[config.mk]
export PLATFORM = asap7
export DESIGN_NAME = hdmi_slip_scan
export DESIGN_NICKNAME = d
export VERILOG_FILES = /design/src/rtl/hdmi_tmds_pkg.sv /design/src/rtl/hdmi_token_counter.sv /design/src/rtl/hdmi_slip_scan.sv
export SDC_FILE = /design/constraint.sdc
export NUM_CORES = 1
export LEC_CHECK = 0
export BUFFER_PORTS_ARGS = -buffer_cell BUFx2_ASAP7_75t_R
export CAP_MARGIN = 20
export CORE_ASPECT_RATIO = 2
export CORE_MARGIN = 1
export CORE_UTILIZATION = 55
export CORNER = BC
export CTS_CLUSTER_DIAMETER = 20
export DETAILED_ROUTE_END_ITERATION = 10
export GPL_TIMING_DRIVEN = 0
export PLACE_DENSITY_LB_ADDON = 0.2
export SLEW_MARGIN = 20
export SYNTH_ARGS = -nofsm -noshare
export SYNTH_HDL_FRONTEND = slang
export SYNTH_SLANG_ARGS = --single-unit
[constraint.sdc]
# times in ps, capacitances in fF
create_clock -name i_pix_clk -period 270 [get_ports i_pix_clk]
set_input_delay 27 -clock i_pix_clk [delete_from_list [all_inputs] [get_ports i_pix_clk]]
set_output_delay 27 -clock i_pix_clk [all_outputs]
set_load 3 [all_outputs]
[src/rtl/hdmi_tmds_pkg.sv]
// hdmi_tmds_pkg: shared definitions for the HDMI bit-slip search block.
//   - TMDS control-token constants and a token-match helper
//   - scan FSM state encoding
//   - SLIP_MAX: last slip visited by a sweep
package hdmi_tmds_pkg;

  localparam logic [9:0] TOK_0    = 10'h354;
  localparam logic [9:0] TOK_1    = 10'h0AB;
  localparam logic [9:0] TOK_2    = 10'h154;
  localparam logic [9:0] TOK_3    = 10'h2AB;
  localparam logic [3:0] SLIP_MAX = 4'd9;

  typedef enum logic [2:0] {
    ST_IDLE,
    ST_SETTLE,
    ST_MEASURE,
    ST_EVAL,
    ST_COMMIT,
    ST_MONITOR
  } scan_state_e;

  function automatic logic is_token(input logic [9:0] w);
    return (w == TOK_0) || (w == TOK_1) || (w == TOK_2) || (w == TOK_3);
  endfunction

endpackage

[src/rtl/hdmi_token_counter.sv]
// hdmi_token_counter: per-channel TMDS control-token counter.
//   i_clk, i_rst_n : clock, async active-low reset
//   i_word         : slipped 10-bit word
//   i_clear        : synchronous clear (wins over enable)
//   i_enable       : count token cycles
//   o_count        : saturating token count
// The token compare is registered, so the count lags the word by one
// cycle; the settle period in front of every window hides that lag.
module hdmi_token_counter
  import hdmi_tmds_pkg::*;
#(
  parameter int CNT_W = 17
) (
  input  logic             i_clk,
  input  logic             i_rst_n,
  input  logic [9:0]       i_word,
  input  logic             i_clear,
  input  logic             i_enable,
  output logic [CNT_W-1:0] o_count
);

  logic             r_tok;
  logic [CNT_W-1:0] r_count;

  always_ff @(posedge i_clk or negedge i_rst_n) begin
    if (!i_rst_n) begin
      r_tok   <= 1'b0;
      r_count <= '0;
    end else begin
      r_tok <= is_token(i_word);
      if (i_clear)
        r_count <= '0;
      else if (i_enable && r_tok && (r_count != '1))
        r_count <= r_count + 1'b1;
    end
  end

  assign o_count = r_count;

endmodule

[src/rtl/hdmi_slip_scan.sv]
// hdmi_slip_scan: bit-slip search controller for the HDMI RX path
// (pixel-clock domain). Sweeps the shared slip 0..9, counts control
// tokens per channel at each slip, then commits the best slip per channel.
//   i_pix_clk, i_reset_n         : clock, async active-low reset
//   i_start / i_abort            : sweep start / abandon pulses (abort wins)
//   i_r, i_g, i_b                : slipped words from the manual slip path
//   o_bitslip_r/g/b              : {1'b0, slip[3:0]} to the slip path
//   o_busy, o_done               : sweep in progress / one-cycle commit pulse
//   o_locked                     : {r,g,b} committed slip met THRESH
//   o_status                     : {busy,locked,scan_slip,best_r,best_g,best_b,rescan_cnt}
// Optional: define HDMISCAN_RESCAN_EN to add the MONITOR state, which keeps
// measuring at the committed slips and re-sweeps after two bad windows.
module hdmi_slip_scan
  import hdmi_tmds_pkg::*;
#(
  parameter int SETTLE_CYCLES = 4,
  parameter int WINDOW_LOG2   = 16,
  parameter int THRESH        = 64
) (
  input  logic        i_pix_clk,
  input  logic        i_reset_n,
  input  logic        i_start,
  input  logic        i_abort,
  input  logic [9:0]  i_r,
  input  logic [9:0]  i_g,
  input  logic [9:0]  i_b,
  output logic [4:0]  o_bitslip_r,
  output logic [4:0]  o_bitslip_g,
  output logic [4:0]  o_bitslip_b,
  output logic        o_busy,
  output logic        o_done,
  output logic [2:0]  o_locked,
  output logic [31:0] o_status
);

  localparam int NUM_CH = 3;
  localparam int CNT_W  = WINDOW_LOG2 + 1;
  localparam int TMR_W  = WINDOW_LOG2 + 1;
  localparam logic [TMR_W-1:0] SET_LAST = TMR_W'(SETTLE_CYCLES - 1);
  localparam logic [TMR_W-1:0] WIN_LAST = TMR_W'((2 ** WINDOW_LOG2) - 1);
  localparam logic [CNT_W-1:0] THR      = CNT_W'(THRESH);

  scan_state_e                  r_state, w_state_nxt;
  logic [TMR_W-1:0]             r_tmr;
  logic [3:0]                   r_scan;
  logic [NUM_CH-1:0][9:0]       w_word;
  logic [NUM_CH-1:0][CNT_W-1:0] w_cnt, r_best_cnt;
  logic [NUM_CH-1:0][3:0]       r_best_slip, r_commit_slip, w_slip;
  logic [NUM_CH-1:0]            r_locked;
  logic                         w_sweep, w_win_end, w_rescan, w_cnt_clr, w_cnt_en;
  logic [11:0]                  w_rescan_cnt;

  // index 2 = r, 1 = g, 0 = b throughout
  assign w_word = {i_r, i_g, i_b};

  for (genvar c = 0; c < NUM_CH; c++) begin : g_ch
    hdmi_token_counter #(.CNT_W(CNT_W)) u_cnt (
      .i_clk    (i_pix_clk),
      .i_rst_n  (i_reset_n),
      .i_word   (w_word[c]),
      .i_clear  (w_cnt_clr),
      .i_enable (w_cnt_en),
      .o_count  (w_cnt[c])
    );
  end

  // ---------------- FSM ----------------
  always_ff @(posedge i_pix_clk or negedge i_reset_n) begin
    if (!i_reset_n) r_state <= ST_IDLE;
    else            r_state <= w_state_nxt;
  end

  always_comb begin
    w_state_nxt = r_state;
    w_sweep     = 1'b0;
    case (r_state)
      ST_IDLE:    w_sweep = i_start;
      ST_SETTLE:  if (r_tmr == SET_LAST) w_state_nxt = ST_MEASURE;
      ST_MEASURE: if (r_tmr == WIN_LAST) w_state_nxt = ST_EVAL;
      ST_EVAL:    w_state_nxt = (r_scan == SLIP_MAX) ? ST_COMMIT : ST_SETTLE;
      ST_COMMIT: begin
`ifdef HDMISCAN_RESCAN_EN
        w_state_nxt = ST_MONITOR;
`else
        w_state_nxt = ST_IDLE;
`endif
      end
      ST_MONITOR: w_sweep = i_start | w_rescan;
      default:    w_state_nxt = ST_IDLE;
    endcase
    if (w_sweep) w_state_nxt = ST_SETTLE;
    // abort overrides everything, including a same-cycle start
    if (i_abort) begin
      w_sweep     = 1'b0;
      w_state_nxt = ST_IDLE;
    end
  end

  // phase timer: restarts on every state change and on each monitor window
  assign w_win_end = (r_state == ST_MONITOR) && (r_tmr == WIN_LAST);

  always_ff @(posedge i_pix_clk or negedge i_reset_n) begin
    if (!i_reset_n)
      r_tmr <= '0;
    else if ((r_state == ST_IDLE) || (w_state_nxt != r_state) || w_win_end)
      r_tmr <= '0;
    else
      r_tmr <= r_tmr + 1'b1;
  end

  always_ff @(posedge i_pix_clk or negedge i_reset_n) begin
    if (!i_reset_n)
      r_scan <= '0;
    else if (w_sweep)
      r_scan <= '0;
    else if ((r_state == ST_EVAL) && (w_state_nxt == ST_SETTLE))
      r_scan <= r_scan + 4'd1;
  end

  // counters read zero through settle; COMMIT clear gives MONITOR a fresh window
  assign w_cnt_clr = (r_state == ST_SETTLE) || (r_state == ST_COMMIT) || w_win_end;
  assign w_cnt_en  = (r_state == ST_MEASURE) || (r_state == ST_MONITOR);

  // best tracking (strict > keeps the lower slip on ties) and commit
  always_ff @(posedge i_pix_clk or negedge i_reset_n) begin
    if (!i_reset_n) begin
      r_best_cnt    <= '0;
      r_best_slip   <= '0;
      r_commit_slip <= '0;
      r_locked      <= '0;
    end else begin
      for (int c = 0; c < NUM_CH; c++) begin
        if (w_sweep) begin
          r_best_cnt[c]  <= '0;
          r_best_slip[c] <= '0;
        end else if ((r_state == ST_EVAL) && (w_cnt[c] > r_best_cnt[c])) begin
          r_best_cnt[c]  <= w_cnt[c];
          r_best_slip[c] <= r_scan;
        end
        if ((r_state == ST_COMMIT) && !i_abort) begin
          r_commit_slip[c] <= r_best_slip[c];
          r_locked[c]      <= (r_best_cnt[c] >= THR);
        end
      end
    end
  end

`ifdef HDMISCAN_RESCAN_EN
  logic        r_bad, w_any_bad;
  logic [11:0] r_rescan_cnt;

  always_comb begin
    w_any_bad = 1'b0;
    for (int c = 0; c < NUM_CH; c++)
      if (r_locked[c] && (w_cnt[c] < THR)) w_any_bad = 1'b1;
  end

  // r_bad remembers that the previous window was already bad
  assign w_rescan = w_win_end && w_any_bad && r_bad;

  always_ff @(posedge i_pix_clk or negedge i_reset_n) begin
    if (!i_reset_n) begin
      r_bad        <= 1'b0;
      r_rescan_cnt <= '0;
    end else begin
      if (r_state != ST_MONITOR) r_bad <= 1'b0;
      else if (w_win_end)        r_bad <= w_any_bad;
      if (w_rescan && w_sweep && (r_rescan_cnt != 12'hFFF))
        r_rescan_cnt <= r_rescan_cnt + 12'd1;
    end
  end

  assign w_rescan_cnt = r_rescan_cnt;
`else
  assign w_rescan     = 1'b0;
  assign w_rescan_cnt = 12'h000;
`endif

  // ---------------- outputs ----------------
  assign o_busy   = (r_state == ST_SETTLE) || (r_state == ST_MEASURE) ||
                    (r_state == ST_EVAL)   || (r_state == ST_COMMIT);
  assign o_done   = (r_state == ST_COMMIT) && !i_abort;
  assign o_locked = r_locked;

  assign w_slip      = o_busy ? {NUM_CH{r_scan}} : r_commit_slip;
  assign o_bitslip_r = {1'b0, w_slip[2]};
  assign o_bitslip_g = {1'b0, w_slip[1]};
  assign o_bitslip_b = {1'b0, w_slip[0]};

  assign o_status = {o_busy, r_locked, r_scan, r_best_slip, w_rescan_cnt};

endmodule
[asap7_excerpts/config.mk]
# From asap7/config.mk (excerpt)
# The design's config.mk overrides what is set with ?=.
export DONT_USE_CELLS          = *x1p*_ASAP7* *xp*_ASAP7*
export DONT_USE_CELLS          += SDF* ICG*
export MIN_ROUTING_LAYER       ?= M2
export MIN_CLK_ROUTING_LAYER   ?= M4
export MAX_ROUTING_LAYER       ?= M7
[asap7_excerpts/tech.lef]
# From asap7/lef/asap7_tech_1x_201209.lef (excerpt)
LAYER M2
  TYPE ROUTING ;
  DIRECTION HORIZONTAL ;
  WIDTH 0.018 ;
  PITCH 0.045 0.036 ;
END M2
LAYER M3
  TYPE ROUTING ;
  DIRECTION VERTICAL ;
  PITCH 0.036 ;
  WIDTH 0.018 ;
END M3
LAYER M4
  TYPE ROUTING ;
  DIRECTION HORIZONTAL ;
  PITCH 0.048 ;
  WIDTH 0.024 ;
END M4
LAYER M5
  TYPE ROUTING ;
  DIRECTION VERTICAL ;
  PITCH 0.048 ;
  WIDTH 0.024 ;
END M5
LAYER M6
  TYPE ROUTING ;
  DIRECTION HORIZONTAL ;
  PITCH 0.064 ;
  WIDTH 0.032 ;
END M6
LAYER M7
  TYPE ROUTING ;
  DIRECTION VERTICAL ;
  PITCH 0.064 ;
  WIDTH 0.032 ;
  TYPE ROUTING ;
  DIRECTION VERTICAL ;
END M7
# From asap7/lef/asap7sc7p5t_28_R_1x_220121a.lef (excerpt)
SITE asap7sc7p5t
  CLASS CORE ;
  SIZE 0.054 BY 0.270 ;
END asap7sc7p5t
[asap7_excerpts/setRC.tcl]
# From asap7/setRC.tcl (excerpt)
# Resistance in kohm and capacitance in fF, per um of wire. Final timing uses extracted values instead.
set_layer_rc -layer M2 -resistance 4.62311E-02 -capacitance 1.84542E-01
set_layer_rc -layer M3 -resistance 3.63251E-02 -capacitance 1.53955E-01
set_layer_rc -layer M4 -resistance 2.03083E-02 -capacitance 1.89434E-01
set_layer_rc -layer M5 -resistance 1.93005E-02 -capacitance 1.71593E-01
set_layer_rc -layer M6 -resistance 1.18619E-02 -capacitance 1.76146E-01
set_layer_rc -layer M7 -resistance 1.25311E-02 -capacitance 1.47030E-01
set_wire_rc -signal -resistance 3.23151E-02 -capacitance 1.73323E-01
set_wire_rc -clock -resistance 5.13971E-02 -capacitance 1.44549E-01
[asap7_excerpts/cells.lib]
/* Parts of the Liberty data used for synthesis and timing (excerpt, values as in the source). It
   holds, for a selection of cell families, the type with the most instances after synthesis of run
   1. Some cells of the worst setup path after synthesis of run 1 are included. Some of that path's
   arcs have their delay table, with only the index points near the path's slews and loads. The
   other tables are samples, cut to their first index points. Units and nominal conditions, the same
   in each file, are given once. Other cells, attributes and tables are omitted. */
/* asap7/lib/NLDM/asap7sc7p5t_AO_RVT_FF_nldm_211120.lib.gz */
library (asap7sc7p5t_AO_RVT_FF_nldm_211120) {
  delay_model : table_lookup;
  capacitive_load_unit (1,ff);
  leakage_power_unit : "1pW";
  time_unit : "1ps";
  voltage_unit : "1V";
  nom_temperature : 0;
  nom_voltage : 0.77;
  operating_conditions (PVT_0P77V_0C) {
    process : 1;
    temperature : 0;
    voltage : 0.77;
  }
  power_lut_template (power_template_7x7_x1) {
    variable_1 : input_transition_time;
    variable_2 : total_output_net_capacitance;
  }
  cell (AO32x1_ASAP7_75t_R) {
    area : 0.11664;
    leakage_power () {
      value : 81.0493;
    }
    pin (Y) {
      direction : output;
      function : "(A1 * A2 * A3) + (B1 * B2)";
      max_capacitance : 46.08;
      internal_power () {
        related_pin : "B2";
        when : "(!A1 * !A2 * !A3 * B1)";
        rise_power (power_template_7x7_x1) {
          index_1 ("5, 10");
          index_2 ("0.72, 1.44, 2.88");
          values ( \
            "0.130127, 0.134861, 0.140233", \
            "0.126424, 0.130827, 0.136158" \
          );
        }
      }
    }
    pin (A1) {
      direction : input;
      capacitance : 0.555933;
    }
    pin (A2) {
      direction : input;
      capacitance : 0.469737;
    }
    pin (A3) {
      direction : input;
      capacitance : 0.517448;
    }
    pin (B1) {
      direction : input;
      capacitance : 0.485909;
    }
    pin (B2) {
      direction : input;
      capacitance : 0.443089;
    }
  }
}
/* asap7/lib/NLDM/asap7sc7p5t_INVBUF_RVT_FF_nldm_220122.lib.gz */
library (asap7sc7p5t_INVBUF_RVT_FF_nldm_211120) {
  lu_table_template (delay_template_7x7_x1) {
    variable_1 : input_net_transition;
    variable_2 : total_output_net_capacitance;
  }
  cell (BUFx2_ASAP7_75t_R) {
    area : 0.0729;
    leakage_power () {
      value : 86.9786;
    }
    pin (Y) {
      direction : output;
      function : "A";
      max_capacitance : 92.16;
    }
    pin (A) {
      direction : input;
      capacitance : 0.577042;
    }
  }
  cell (BUFx6f_ASAP7_75t_R) {
    area : 0.1458;
    pin (Y) {
      direction : output;
      function : "A";
      max_capacitance : 184.32;
      timing () {
        related_pin : "A";
        timing_sense : positive_unate;
        timing_type : combinational;
        cell_fall (delay_template_7x7_x1) {
          index_1 ("5, 10, 20");
          index_2 ("5.76, 11.52");
          values ( \
            "13.293, 16.0337", \
            "14.9841, 17.745", \
            "18.0847, 20.795" \
          );
        }
      }
    }
    pin (A) {
      direction : input;
      capacitance : 1.33316;
    }
  }
  cell (INVx1_ASAP7_75t_R) {
    area : 0.04374;
    leakage_power () {
      value : 32.6162;
    }
    pin (Y) {
      direction : output;
      function : "!A";
      max_capacitance : 46.08;
    }
    pin (A) {
      direction : input;
      capacitance : 0.683716;
    }
  }
}
/* asap7/lib/NLDM/asap7sc7p5t_SIMPLE_RVT_FF_nldm_211120.lib.gz */
library (asap7sc7p5t_SIMPLE_RVT_FF_nldm_250407) {
  lu_table_template (delay_template_7x7) {
    variable_1 : input_net_transition;
    variable_2 : total_output_net_capacitance;
  }
  cell (AND2x2_ASAP7_75t_R) {
    area : 0.08748;
    cell_leakage_power : 91.3895;
    leakage_power () {
      value : 91.3895;
    }
    pin (Y) {
      direction : output;
      function : "(A * B)";
      max_capacitance : 92.16;
      timing () {
        related_pin : "A";
        timing_sense : positive_unate;
        timing_type : combinational;
        cell_fall (delay_template_7x7) {
          index_1 ("10, 20, 40");
          index_2 ("1.44, 2.88, 5.76");
          values ( \
            "16.4898, 18.7461, 22.5859", \
            "19.8157, 22.0731, 25.917", \
            "25.0816, 27.4386, 31.3662" \
          );
        }
      }
    }
    pin (A) {
      direction : input;
      capacitance : 0.565527;
    }
    pin (B) {
      direction : input;
      capacitance : 0.577011;
    }
  }
  cell (AND2x4_ASAP7_75t_R) {
    area : 0.1458;
    pin (Y) {
      direction : output;
      function : "(A * B)";
      max_capacitance : 184.32;
      timing () {
        related_pin : "A";
        timing_sense : positive_unate;
        timing_type : combinational;
        cell_fall (delay_template_7x7) {
          index_1 ("10, 20");
          index_2 ("2.88, 5.76");
          values ( \
            "15.9704, 18.202", \
            "19.2737, 21.5035" \
          );
        }
      }
    }
    pin (A) {
      direction : input;
      capacitance : 1.12829;
    }
    pin (B) {
      direction : input;
      capacitance : 1.0873;
    }
  }
  cell (OR3x1_ASAP7_75t_R) {
    area : 0.08748;
    pin (Y) {
      direction : output;
      function : "(A) + (B) + (C)";
      max_capacitance : 46.08;
      timing () {
        related_pin : "B";
        timing_sense : positive_unate;
        timing_type : combinational;
        cell_fall (delay_template_7x7) {
          index_1 ("20, 40, 80");
          index_2 ("0.72, 1.44, 2.88");
          values ( \
            "22.4748, 25.0305, 29.2927", \
            "25.9875, 28.6273, 33.0291", \
            "31.447, 34.216, 38.7115" \
          );
        }
      }
    }
    pin (A) {
      direction : input;
      capacitance : 0.653695;
    }
    pin (B) {
      direction : input;
      capacitance : 0.613187;
    }
    pin (C) {
      direction : input;
      capacitance : 0.646268;
    }
  }
  cell (OR3x2_ASAP7_75t_R) {
    area : 0.10206;
    pin (Y) {
      direction : output;
      function : "(A) + (B) + (C)";
      max_capacitance : 92.16;
      timing () {
        related_pin : "B";
        timing_sense : positive_unate;
        timing_type : combinational;
        cell_fall (delay_template_7x7) {
          index_1 ("10, 20, 40");
          index_2 ("1.44, 2.88, 5.76");
          values ( \
            "24.965, 27.8852, 32.607", \
            "27.2098, 30.1221, 34.8466", \
            "31.377, 34.3458, 39.1263" \
          );
        }
      }
    }
    pin (A) {
      direction : input;
      capacitance : 0.654571;
    }
    pin (B) {
      direction : input;
      capacitance : 0.613134;
    }
    pin (C) {
      direction : input;
      capacitance : 0.643408;
    }
  }
  cell (OR5x1_ASAP7_75t_R) {
    area : 0.11664;
    pin (Y) {
      direction : output;
      function : "(A) + (B) + (C) + (D) + (E)";
      max_capacitance : 46.08;
      timing () {
        related_pin : "D";
        timing_sense : positive_unate;
        timing_type : combinational;
        cell_fall (delay_template_7x7) {
          index_1 ("5, 10, 20");
          index_2 ("0.72, 1.44, 2.88");
          values ( \
            "31.0154, 34.1902, 39.3472", \
            "31.9488, 35.1254, 40.2692", \
            "33.6021, 36.7786, 41.9195" \
          );
        }
      }
    }
    pin (A) {
      direction : input;
      capacitance : 0.56734;
    }
    pin (B) {
      direction : input;
      capacitance : 0.522478;
    }
    pin (C) {
      direction : input;
      capacitance : 0.520474;
    }
    pin (D) {
      direction : input;
      capacitance : 0.52088;
    }
    pin (E) {
      direction : input;
      capacitance : 0.561649;
    }
  }
}
/* asap7/lib/NLDM/asap7sc7p5t_SEQ_RVT_FF_nldm_220123.lib */
library (asap7sc7p5t_SEQ_RVT_FF_nldm_220123) {
  lu_table_template (delay_template_7x7) {
    variable_1 : input_net_transition;
    variable_2 : total_output_net_capacitance;
  }
  power_lut_template (passive_power_template_7x1) {
    variable_1 : input_transition_time;
  }
  cell (DFFASRHQNx1_ASAP7_75t_R) {
    area : 0.37908;
    leakage_power () {
      value : 190.671;
    }
    pin (QN) {
      direction : output;
      function : "IQN";
      max_capacitance : 46.08;
      timing () {
        related_pin : "CLK";
        timing_sense : non_unate;
        timing_type : rising_edge;
        cell_fall (delay_template_7x7) {
          index_1 ("5, 10");
          index_2 ("2.88, 5.76");
          values ( \
            "46.7566, 56.3899", \
            "48.2945, 57.9249" \
          );
        }
      }
    }
    pin (CLK) {
      direction : input;
      capacitance : 0.503152;
      internal_power () {
        when : "(!D * !RESETN * !SETN * !QN)";
        rise_power (passive_power_template_7x1) {
          index_1 ("5, 10, 20");
          values ( \
            "0.3345, 0.32966, 0.324972" \
          );
        }
      }
    }
    pin (D) {
      direction : input;
      capacitance : 0.623429;
    }
    pin (RESETN) {
      direction : input;
      capacitance : 0.802909;
    }
    pin (SETN) {
      direction : input;
      capacitance : 1.16446;
    }
    ff (IQN,IQNN) {
      clear : "!SETN";
      clocked_on : "CLK";
      next_state : "!D";
      preset : "!RESETN";
    }
  }
}
# The excerpt's cells in the synthesized netlist of run 1
# synth_cells_by_type
cell_type,count,area_um2
DFFASRHQNx1,156,59.136
INVx1,139,6.080
BUFx2,79,5.759
AO32x1,65,7.582
AND2x2,62,5.424
OR3x1,56,4.899
AND2x4,16,2.333
OR5x1,9,1.050
BUFx6f,4,0.583
OR3x2,1,0.102
types not in the excerpt (34),456,52.750
total,1043,145.698

# Worst setup path after synthesis of run 1, arc by arc
# Ideal clock, no wire load.
# synth_path_start
path_kind,flip-flop to flip-flop
launch_clk_at_ps,0.0
# synth_path_arcs
cell_type,arc,edges,input_transition_ps,output_load_fF,cell_delay_ps
DFFASRHQNx1,CLK to QN,rise to fall,0.0,5.18,52.9
OR4x2,D to Y,fall to fall,37.7,5.29,43.9
OR3x1,B to Y,fall to fall,22.3,1.33,25.0
BUFx6f,A to Y,fall to fall,11.9,7.83,16.6
OR3x2,B to Y,fall to fall,10.1,3.33,28.6
OR5x1,D to Y,fall to fall,15.3,2.69,40.5
AND2x2,A to Y,fall to fall,21.8,1.91,21.0
BUFx6f,A to Y,fall to fall,8.6,9.64,16.4
BUFx6f,A to Y,fall to fall,11.6,8.35,16.7
AND2x4,A to Y,fall to fall,10.6,0.62,14.4
# synth_capture
arrival_ps,276.0
required_time_ps,265.2
setup_slack_ps,-10.8

==> key figures, run 1 <==
Worst setup path
  • Reg-to-reg setup timing slack: 2 ps
  • Path length in cells of the critical path: 9
  • Family of cells with the greatest summed delay on the critical path: simple AND/OR/NAND/NOR gates
  • CP Data Arrival Time: 322 ps
  • Critical path required time: 324 ps
  • Cell with the largest stage delay on the worst path: DFFASRHQNx1_ASAP7_75t_R
  • Buffers plus inverters on the worst setup path: 3
  • Class of the most critical setup path: flop to flop
  • CP peak stage delay: 43 ps
  • Startpoint of the worst-slack reg-to-reg timing path: r_tmr[1]
  • Worst Path Max Fanout: 6
  • Cell count of the worst reg-to-reg path: 9
  • Crit end category: flop
  • Chain of cells forming the critical path: OR4x2 -> OR3x1 -> BUFx6f -> OR3x2 -> OR5x1 -> AND2x4 -> BUFx12f -> BUFx12f -> AND2x4
  • Reg-to-reg critical path endpoint: g_ch[0].u_cnt.o_count[11]
  • Startpoint types: flop

Pwr
  • Sw Share: 0.2865
  • Int Power: 1.307 mW
  • Sequential share of power: 0.279
  • Maximum vdd ir drop: 6.411 mV
  • Power dissipated by switching net loads: 0.5250 mW
  • Proportion of power drawn by the clock network: 0.612
  • Pwr Density: 10440 nW/µm²
  • Combinational group share of total power: 0.109
  • Leakage power: 102.8 nW

Run
  • Count of max-cap constraint violations: 0

Placement
  • Dpl ws: -28.35 ps
  • Post-placement cell area: 163.7 µm²
  • Port Buffer Count: 67
  • Number of placed instances, taps included: 1449
  • Weighted congestion reported at the end of routability-driven placement: 0.5711
  • Post-detail-place hpwl: 2476 µm

Drt
  • Post-route ant nets: 0
  • Wirelength per Cell: 2.172 µm
  • Iteration-0 DRC count of the detailed router: 224
  • Post-DR vias/cell: 7.230
  • Number of design rule violations left after detail routing: 0
  • Wire length reported by the detailed router: 3315 µm
  • First-pass iteration count of the detailed router: 5
  • Number of vias after detailed routing: 11.03k

Timing
  • Count of endpoints failing hold in the final timing report: 0
  • RSZ-0062 raised after global routing: true
  • Hold WS: 1.970 ps
  • Setup slack of the critical path after layout: 2.000 ps
  • Final-report setup violation count: 0
  • Minimum clock period: 268.0 ps
  • Pins Over Slew Limit: 0
  • Headroom to the max-slew limit: 0.5365
  • Clock Skew: 5.057 ps
  • Final worst-path cycle share: 0.9926
  • Highest attainable clock frequency: 3.731 GHz
  • Worst-margin pin slew: 148.3 ps

Synthesis
  • Most instantiated library cell after synthesis: DFFASRHQNx1_ASAP7_75t_R
  • Number of distinct library cells after synthesis: 44
  • Share of synthesized area occupied by flip-flops and latches: 0.4059
  • Largest cells by area after synthesis: DFFASRHQNx1_ASAP7_75t_R 41%, XNOR2x2_ASAP7_75t_R 5.5%, AO32x1_ASAP7_75t_R 5.2%
  • Total of flip-flops plus latches after synthesis: 156
  • Adder-Cell Fraction of Synth Area: 0.002702
  • Synthesized netlist cell count: 1043
  • Share of flip-flops with an asynchronous set or reset: 1.000
  • Post-Synthesis Mean Instance Area: 0.1397 µm²
  • Yosys warns: 1
  • Compound-cell area share of the yosys netlist: 0.1907
  • Simple-gate share of the synthesized area: 0.2431
  • Cell taking the most area after synthesis: DFFASRHQNx1_ASAP7_75t_R
  • Most frequent cells after synthesis: 156 x DFFASRHQNx1_ASAP7_75t_R, 139 x INVx1_ASAP7_75t_R, 79 x BUFx2_ASAP7_75t_R
  • Primary flip-flop cell chosen by synthesis mapping: DFFASRHQNx1_ASAP7_75t_R
  • Area share of the largest cell type after synthesis: 0.4059
  • XOR/XNOR Fraction of Synth Area: 0.06935
  • Total standard cell area after synthesis: 145.7 µm²
  • Combinational family with the most area after synthesis: simple AND/OR/NAND/NOR gates

GRT
  • Maximum number of pins on one net before global-route repair: 64
  • GR Overflow Total: 0
  • Number of global-route vias before repair: 10.25k
  • Wire length of the first global-routing pass: 5129 µm
  • Combined global-route utilization of all metal layers: 0.1210

CTS
  • Register clock-pin slew on the reported worst setup and hold paths: 10 ps
  • Number of sinks driven by the clock tree: 156
  • Clock Tree Root: BUFx8_ASAP7_75t_R
  • Buffer depth of the longest clock path: 2
  • Clock Latency Late Sink: 60 ps
  • Maximum level of the CTS H-tree: 4
  • Number of buffers added by the clock tree synthesis step: 17
  • Clock tree from TritonCTS: built

Finish
  • Fraction of final layout cells sized beyond drive strength 1: 0.3594
  • Cell Count, Final, Fillers Out: 1526
  • Final-layout fill cell count: 1429
  • Sequential cell area: 59.14 µm²
  • Post-layout utilization of the core: 0.6760
  • Growth of design area from synthesis to finish: 20.47%
  • Number of nets in the final layout: 1380
  • Area of combinational cells with multiple inputs: 73.88 µm²
  • Count of inserted antenna diode cells: 0
  • Area of all placed cells without fillers: 175.5 µm²

Die
  • Die Width: 13.51 µm
  • Die area: 337.9 µm²
  • Floorplan die height: 25.02 µm
  • Count of standard-cell rows: 84
  • Initial Utilization: 0.5612
  • I/O pin count: 86
  • Core box area: 259.6 µm²

Outcome
  • Result of the run: complete, no violations

Hold path
  • Class of the tightest hold or removal check: input pin to asynchronous set/reset pin
-- layout by cell type, fill, tap and decap left out, types with 18 or more instances in the layout --
cell                     instances
OR3x1_ASAP7_75t_R               53
AO32x1_ASAP7_75t_R              65
TIEHIx1_ASAP7_75t_R            156
BUFx16f_ASAP7_75t_R             18
AO22x1_ASAP7_75t_R              18
AOI21x1_ASAP7_75t_R             24
BUFx3_ASAP7_75t_R               31
OA21x2_ASAP7_75t_R              20
NAND2x1_ASAP7_75t_R             52
OAI21x1_ASAP7_75t_R             21
OA211x2_ASAP7_75t_R             31
XNOR2x2_ASAP7_75t_R             50
DFFASRHQNx1_ASAP7_75t_R        156
BUFx2_ASAP7_75t_R              159
OR4x1_ASAP7_75t_R               22
AND3x1_ASAP7_75t_R              43
AND4x1_ASAP7_75t_R              19
NOR2x1_ASAP7_75t_R              32
AND2x2_ASAP7_75t_R              61
INVx1_ASAP7_75t_R              136
-- repair_timing --
action,in CTS,in global routing
cloned,0,2
endpoints found under the hold margin,47,0
hold buffers,19,0
endpoints found under the setup margin,73,43
pin swaps,4,12
gates resized for setup,10,11
setup buffers,10,15
-- power by group through the flow --
stage               sequential, mW  clock (mW)  combinational [mW]
CTS                          0.511        1.13               0.189
global placement             0.523           0               0.176
detailed placement           0.523           0               0.181
floorplan                    0.522           0               0.120
finish                       0.511        1.12               0.200
global route                 0.510        1.16               0.209
-- worst reg2reg max path, delay by kind of cell (launching register included) --
kind                   cells  stage delay (ps)
buffers and inverters      3               51
AND/OR/NAND/NOR            6              168
flip-flops                 1               43
-- how the worst max path moves through the flow --
stage	from	endpoint	slack, ps
global placement	r_tmr[0]	g_ch[2].u_cnt.o_count[12]	-28
detailed placement	r_tmr[0]	g_ch[2].u_cnt.o_count[12]	-28
global route	r_state[1]	o_bitslip_b[3]	-5
CTS	r_tmr[0]	g_ch[1].u_cnt.o_count[3]	-0.5
finish	r_tmr[1]	g_ch[0].u_cnt.o_count[11]	2
floorplan	r_tmr[0]	g_ch[2].u_cnt.o_count[10]	-6
-- metrics by stage --
stage,setup TNS (ps),power [mW]
floorplan,-182.2,0.6414
global placement,-1079,0.6992
detailed placement,-1136,0.7038
CTS,-0.5121,1.829
global route,-30.37,1.878
finish,0,1.832
-- cell families (layout without fill, tap and decap cells) --
| group | count (synthesis) | count (layout) |
|---|---|---|
| compound gates | 226 | 226 |
| fa+ha+maj | 3 | 3 |
| buf+inv | 224 | 370 |
| other cells | 2 | 171 |
| flops | 156 | 156 |
| simple gates | 369 | 369 |
| xor+xnor | 63 | 63 |
-- layout make-up --
| cell class | instances | area share |
|---|---|---|
| multi-input combinational | 661 | 0.4209 |
| sequential | 156 | 0.3369 |
| timing repair buffer | 115 | 0.05399 |
| tie | 171 | 0.04261 |
| buffer | 85 | 0.04087 |
| clock buffer | 24 | 0.03854 |
| inverter | 139 | 0.03489 |
| tap | 168 | 0.02791 |
| clock inverter | 7 | 0.003406 |
-- routing by layer --
layer	part of all wire	track usage	vias to the layer above	wire, µm
M3	0.59	0.2972	666	1963
M2	0.30	0.2205	6222	979
M5	0.023	0.03127	0	77
M7	0	0	-	0
M6	0	0	0	0
M4	0.089	0.03055	62	294
M1	-	-	4083	-
-- flip-flops by register name (all words and copies together) (netlist names) --
signal,count
r_commit_slip,12
g_ch.u_cnt.r_tok,3
o_locked,3
g_ch.u_cnt.o_count,51
r_tmr,17
o_status,12
r_scan,4
r_best_cnt,51
r_state,3
Power figures use the tool's default switching activity.
==> run 2, diff against run 1 <==
--- a/config.mk
+++ b/config.mk
@@ -5,6 +5,7 @@
 export SDC_FILE = /design/constraint.sdc
 export NUM_CORES = 1
 export LEC_CHECK = 0
+export ABC_AREA = 1
 export BUFFER_PORTS_ARGS = -buffer_cell BUFx2_ASAP7_75t_R
 export CAP_MARGIN = 20
 export CORE_ASPECT_RATIO = 2
@@ -15,6 +16,7 @@
 export DETAILED_ROUTE_END_ITERATION = 10
 export GPL_TIMING_DRIVEN = 0
 export PLACE_DENSITY_LB_ADDON = 0.2
+export REMOVE_ABC_BUFFERS = 1
 export SLEW_MARGIN = 20
 export SYNTH_ARGS = -nofsm -noshare
 export SYNTH_HDL_FRONTEND = slang
==> key figures, run 2 <==
Die
  • Core box area: 295.2 µm²
  • Initial Utilization: 0.5561
  • I/O pin count: 86
  • Count of standard-cell rows: 90
  • Floorplan die height: 26.43 µm
  • Die area: 375.8 µm²
  • Die Width: 14.22 µm

Timing
  • Final-report setup violation count: 0
  • Count of endpoints failing hold in the final timing report: 0
  • Highest attainable clock frequency: 3.760 GHz
  • Setup slack of the critical path after layout: 4.046 ps
  • Final sum of negative setup slack: 0 ps
  • Headroom to the max-slew limit: 0.6244
  • Pins Over Slew Limit: 0
  • Worst-margin pin slew: 120.2 ps
  • Minimum clock period: 266.0 ps
  • Clock Skew: 6.888 ps
  • Final worst-path cycle share: 0.9850

Synthesis
  • Total of flip-flops plus latches after synthesis: 156
  • Most instantiated library cell after synthesis: INVx1_ASAP7_75t_R
  • Area share of the largest cell type after synthesis: 0.3602
  • Share of flip-flops with an asynchronous set or reset: 1.000
  • Adder-Cell Fraction of Synth Area: 0.003996
  • Largest cells by area after synthesis: DFFASRHQNx1_ASAP7_75t_R 36%, NAND3x1_ASAP7_75t_R 9.5%, OAI21x1_ASAP7_75t_R 8.0%
  • Share of synthesized area occupied by flip-flops and latches: 0.3602
  • XOR/XNOR Fraction of Synth Area: 0.05373
  • Most frequent cells after synthesis: 164 x INVx1_ASAP7_75t_R, 156 x DFFASRHQNx1_ASAP7_75t_R, 145 x NOR2x1_ASAP7_75t_R
  • Yosys warns: 1
  • Cell taking the most area after synthesis: DFFASRHQNx1_ASAP7_75t_R
  • Synthesized netlist cell count: 1184
  • Primary flip-flop cell chosen by synthesis mapping: DFFASRHQNx1_ASAP7_75t_R
  • Number of distinct library cells after synthesis: 41
  • Simple-gate share of the synthesized area: 0.3304
  • Combinational family with the most area after synthesis: simple AND/OR/NAND/NOR gates
  • Compound-cell area share of the yosys netlist: 0.1750
  • Post-Synthesis Mean Instance Area: 0.1387 µm²
  • Total standard cell area after synthesis: 164.2 µm²

Finish
  • Sequential cell area: 59.14 µm²
  • Fraction of final layout cells sized beyond drive strength 1: 0.2230
  • Number of nets in the final layout: 1506
  • Commonest cells after routing, fill and taps aside: 156 x INVx1_ASAP7_75t_R, 156 x DFFASRHQNx1_ASAP7_75t_R, 156 x TIEHIx1_ASAP7_75t_R
  • Growth of design area from synthesis to finish: 18.75%
  • Final-layout fill cell count: 1458
  • Area of combinational cells with multiple inputs: 93.87 µm²
  • Cell Count, Final, Fillers Out: 1664
  • Post-layout utilization of the core: 0.6603
  • Count of inserted antenna diode cells: 0

Drt
  • Post-route ant nets: 0
  • Iteration-0 DRC count of the detailed router: 224
  • Post-DR vias/cell: 6.668
  • Wirelength per Cell: 1.875 µm
  • Number of vias after detailed routing: 11.10k
  • First-pass iteration count of the detailed router: 4
  • Wire length reported by the detailed router: 3120 µm
  • Number of design rule violations left after detail routing: 0

GRT
  • Combined global-route utilization of all metal layers: 0.1028
  • GR Overflow Total: 0
  • Wire length of the first global-routing pass: 5015 µm
  • Number of global-route vias before repair: 10.42k
  • Maximum number of pins on one net before global-route repair: 48

CTS
  • Clock tree from TritonCTS: built
  • Clock Tree Root: BUFx8_ASAP7_75t_R
  • Clock Latency Late Sink: 62 ps
  • Buffer depth of the longest clock path: 2
  • Register clock-pin slew on the reported worst setup and hold paths: 11 ps
  • Number of buffers added by the clock tree synthesis step: 17
  • Number of sinks driven by the clock tree: 156
  • Maximum level of the CTS H-tree: 4

Pwr
  • Pwr Density: 9838 nW/µm²
  • Int Power: 1.318 mW
  • Power dissipated by switching net loads: 0.6003 mW
  • Sw Share: 0.3130
  • Combinational group share of total power: 0.165
  • Sequential share of power: 0.267
  • Leakage power: 108.7 nW
  • Proportion of power drawn by the clock network: 0.569
  • Maximum vdd ir drop: 4.027 mV

Worst setup path
  • Reg-to-reg setup timing slack: 4 ps
  • Worst Path Max Fanout: 16
  • CP Data Arrival Time: 311 ps
  • Crit end category: flop
  • Critical path required time: 315 ps
  • Class of the most critical setup path: flop to flop
  • Startpoint types: flop
  • Cell count of the worst reg-to-reg path: 11

Hold path
  • Hold Crit Depth: 4
  • Class of the tightest hold or removal check: input pin to flop

Placement
  • Post-detail-place hpwl: 2196 µm
  • Port Buffer Count: 67
  • Weighted congestion reported at the end of routability-driven placement: 0.5526
  • Number of placed instances, taps included: 1555
  • Dpl ws: -110.8 ps

Run
  • Count of max-cap constraint violations: 0

Outcome
  • Result of the run: complete, no violations
run 2: logic make-up (layout without fill, tap and decap cells):
logic type / after synthesis / in the layout
compound gates: 254 / 256
xor+xnor: 55 / 55
fa+ha+maj: 5 / 5
buf+inv: 227 / 350
flops: 156 / 156
other cells: 2 / 171
simple gates: 485 / 491
run 2: stage by stage:
step / hold WS, ps / power, mW / instance area, µm²
after detailed placement: 37.43 / 0.7893 / 179.7
final: 3.552 / 1.918 / 195.0
after CTS: 0.7375 / 1.914 / 192.2
after global placement: 38.00 / 0.7772 / 176.6
after floorplan: 10.10 / 0.7167 / 166.5
after global routing: 2.018 / 1.968 / 195.0
run 2: worst max-delay path, stage by stage (launching register included):
cell and delay [ps]:
DFFASRHQNx1_ASAP7_75t_R 49, NOR2x1_ASAP7_75t_R 17, AND3x2_ASAP7_75t_R 31, NAND2x1_ASAP7_75t_R 11
NOR2x1_ASAP7_75t_R 22, NAND3x1_ASAP7_75t_R 16, NOR2x1_ASAP7_75t_R 22, AOI21x1_ASAP7_75t_R 16
BUFx10_ASAP7_75t_R 22, NAND2x1_ASAP7_75t_R 17, NAND2x1_ASAP7_75t_R 9, NOR2x1_ASAP7_75t_R 8
run 2: metal layers:
metal,global-route usage,wire (µm)
M7,0,0
M6,0,0
M5,0.01907,38
M4,0.02553,266
M3,0.2237,1698
M2,0.2309,1118
run 2: area by class of cell:
class,count,area share
inverters,167,0.03911
flip-flops and latches,156,0.3033
multi-input cells,807,0.4815
tie cells,171,0.03836
repair buffers,151,0.07366
repair inverters,1,0.0005983
clock inverters,4,0.001570
clock buffers,27,0.03500
well taps,180,0.02692
run 2: timing repair:
item / in CTS / in global routing
pin swaps: 15 / 14
cloned: 6 / 3
setup endpoints to repair: 137 / 106
hold buffers: 16 / 0
setup buffers: 26 / 27
endpoints found under the hold margin: 36 / 0
resized for setup: 20 / 12
run 2: final timing paths:
check,start,end
max reg2reg,g_ch[0].u_cnt.o_count[0],g_ch[0].u_cnt.o_count[1]
max,g_ch[0].u_cnt.o_count[0],g_ch[0].u_cnt.o_count[1]
min,i_g[6],g_ch[1].u_cnt.r_tok
min reg2reg,o_status[18],o_status[18]
max in group asynchronous,i_reset_n,r_best_cnt[2]
min in group asynchronous,i_reset_n,r_best_cnt[22]
run 2: power groups by stage:
stage / Clock (mW) / Combinational, mW / Sequential [mW]
4_1_cts: 1.10 / 0.300 / 0.512
3_3_place_gp: 0 / 0.254 / 0.524
3_5_place_dp: 0 / 0.267 / 0.523
5_1_grt: 1.13 / 0.330 / 0.511
6_report: 1.09 / 0.316 / 0.512
2_1_floorplan: 0 / 0.195 / 0.522
==> run 3, diff against run 2 <==
--- a/config.mk
+++ b/config.mk
@@ -12,6 +12,7 @@
 export CORE_MARGIN = 1
 export CORE_UTILIZATION = 55
 export CORNER = BC
+export CTS_BUF_LIST = BUFx8_ASAP7_75t_R
 export CTS_CLUSTER_DIAMETER = 20
 export DETAILED_ROUTE_END_ITERATION = 10
 export GPL_TIMING_DRIVEN = 0
==> key figures, run 3 (synthesis results as in run 2) <==
Die
  • Die area: 375.8 µm²
  • Count of standard-cell rows: 90
  • Core box area: 295.2 µm²
  • Initial Utilization: 0.5561
  • Die Width: 14.22 µm
  • I/O pin count: 86
  • Floorplan die height: 26.43 µm

Worst setup path
  • Critical path required time: 313 ps
  • Worst Path Max Fanout: 11
  • Crit end category: flop
  • CP Data Arrival Time: 306 ps
  • Class of the most critical setup path: flop to flop
  • Startpoint types: flop

Finish
  • Fraction of final layout cells sized beyond drive strength 1: 0.2254
  • Area of all placed cells without fillers: 192.7 µm²
  • Most common cell after layout, fill and taps aside: INVx1_ASAP7_75t_R
  • Number of nets in the final layout: 1513
  • Count of inserted antenna diode cells: 0
  • Commonest cells after routing, fill and taps aside: 160 x INVx1_ASAP7_75t_R, 156 x DFFASRHQNx1_ASAP7_75t_R, 156 x TIEHIx1_ASAP7_75t_R
  • Growth of design area from synthesis to finish: 17.35%
  • Final-layout fill cell count: 1481
  • Cell Count, Final, Fillers Out: 1671

Timing
  • Final-report setup violation count: 0
  • Headroom to the max-slew limit: 0.6187
  • Pins Over Slew Limit: 0
  • Worst-margin pin slew: 122.0 ps
  • Setup slack of the critical path after layout: 6.833 ps
  • Count of endpoints failing hold in the final timing report: 0
  • Clock Skew: 5.199 ps
  • RSZ-0062 raised after global routing: false
  • Highest attainable clock frequency: 3.800 GHz
  • Final worst-path cycle share: 0.9747
  • Minimum clock period: 263.2 ps

CTS
  • Maximum level of the CTS H-tree: 4
  • Number of sinks driven by the clock tree: 156
  • Clock tree from TritonCTS: built
  • Clock Tree Root: BUFx8_ASAP7_75t_R
  • Number of buffers added by the clock tree synthesis step: 17
  • Buffer depth of the longest clock path: 2
  • Register clock-pin slew on the reported worst setup and hold paths: 12 ps
  • Clock Latency Late Sink: 50 ps

Hold path
  • Class of the tightest hold or removal check: input pin to flop

Placement
  • Number of placed instances, taps included: 1555
  • Port Buffer Count: 67
  • Dpl ws: -110.8 ps
  • Weighted congestion reported at the end of routability-driven placement: 0.5526
  • Post-placement cell area: 179.7 µm²
  • Post-detail-place hpwl: 2196 µm

Drt
  • Number of vias after detailed routing: 11.03k
  • Number of design rule violations left after detail routing: 0
  • Wirelength per Cell: 1.844 µm
  • Post-route ant nets: 0
  • Wire length reported by the detailed router: 3082 µm
  • First-pass iteration count of the detailed router: 4
  • Iteration-0 DRC count of the detailed router: 213
  • Post-DR vias/cell: 6.600

Pwr
  • Pwr Density: 7722 nW/µm²
  • Leakage power: 106.8 nW
  • Maximum vdd ir drop: 4.423 mV
  • Total power draw: 1.488 mW

Outcome
  • Result of the run: complete, no violations

Run
  • Count of max-cap constraint violations: 0

GRT
  • Maximum number of pins on one net before global-route repair: 48
  • Wire length of the first global-routing pass: 4962 µm
  • Number of global-route vias before repair: 10.36k
  • GR Overflow Total: 0
  • Combined global-route utilization of all metal layers: 0.1016
==> run 3: through the flow <==
step	hold WS (ps)	util	TNS, ps
after global placement	38.00	0.5981	-11951
after detailed placement	37.43	0.6088	-6937
after floorplan	10.10	-	-6246
final	5.260	0.6526	0
after CTS	1.914	0.6391	-0.007550
after global routing	3.194	0.6526	0
==> run 3: what timing repair did <==
| action | 4_1_cts | 5_1_grt |
|---|---|---|
| endpoints found under the hold margin | 35 | 0 |
| setup endpoints to repair | 136 | 116 |
| resized for setup | 21 | 11 |
| pin swaps | 13 | 12 |
| cloned | 5 | 2 |
| setup buffers | 26 | 41 |
| hold buffers | 11 | 0 |
==> run 3: cell type report <==
| class | instances | area (µm²) | share of cell area |
|---|---|---|---|
| Multi-Input combinational cell | 805 | 93.69 | 0.4863 |
| Sequential cell | 156 | 59.14 | 0.3069 |
| Timing Repair Buffer | 160 | 15.22 | 0.07900 |
| Inverter | 167 | 7.625 | 0.03958 |
| Tie cell | 171 | 7.480 | 0.03882 |
| Tap cell | 180 | 5.249 | 0.02724 |
| Clock buffer | 20 | 3.499 | 0.01816 |
| Clock inverter | 11 | 0.6561 | 0.003405 |
| Timing Repair inverter | 1 | 0.1166 | 0.0006054 |
==> run 3: where the power goes <==
part / internal, mW / total [mW] / switching [mW]
sequential: 0.505 / 0.509 / 0.00480
combinational: 0.0957 / 0.313 / 0.217
clock: 0.347 / 0.666 / 0.319
==> run 3: worst max-delay path, stage by stage, from the launching register on <==
cell	delay, ps
DFFASRHQNx1_ASAP7_75t_R	56
XOR2x2_ASAP7_75t_R	33
NOR2x1_ASAP7_75t_R	13
NAND3x1_ASAP7_75t_R	24
NOR2x1_ASAP7_75t_R	22
AOI21x1_ASAP7_75t_R	16
BUFx12_ASAP7_75t_R	25
OAI21x1_ASAP7_75t_R	19
NAND2x2_ASAP7_75t_R	12
BUFx6f_ASAP7_75t_R	18
OAI21x1_ASAP7_75t_R	9
==> run 3: metal layers <==
metal / vias to the layer above / GRT usage / wire length, µm
M4: 30 / 0.02843 / 262
M2: 6247 / 0.2290 / 1116
M3: 495 / 0.2202 / 1669
M7: - / 0 / 0
M6: 0 / 0 / 0
M1: 4257 / - / -
M5: 0 / 0.01585 / 33
==> run 3: worst paths after layout <==
kind                                       end  slack, ps  cells past startpoint      startpoint
min                        g_ch[0].u_cnt.r_tok          5                      3          i_b[7]
max                              r_best_cnt[7]          7                     10  r_best_cnt[15]
min in group asynchronous       r_best_cnt[29]         12                      3       i_reset_n
max in group asynchronous            r_tmr[11]        177                      5       i_reset_n
max reg2reg                      r_best_cnt[7]          7                     10  r_best_cnt[15]
min reg2reg                       o_status[20]         39                      1    o_status[20]
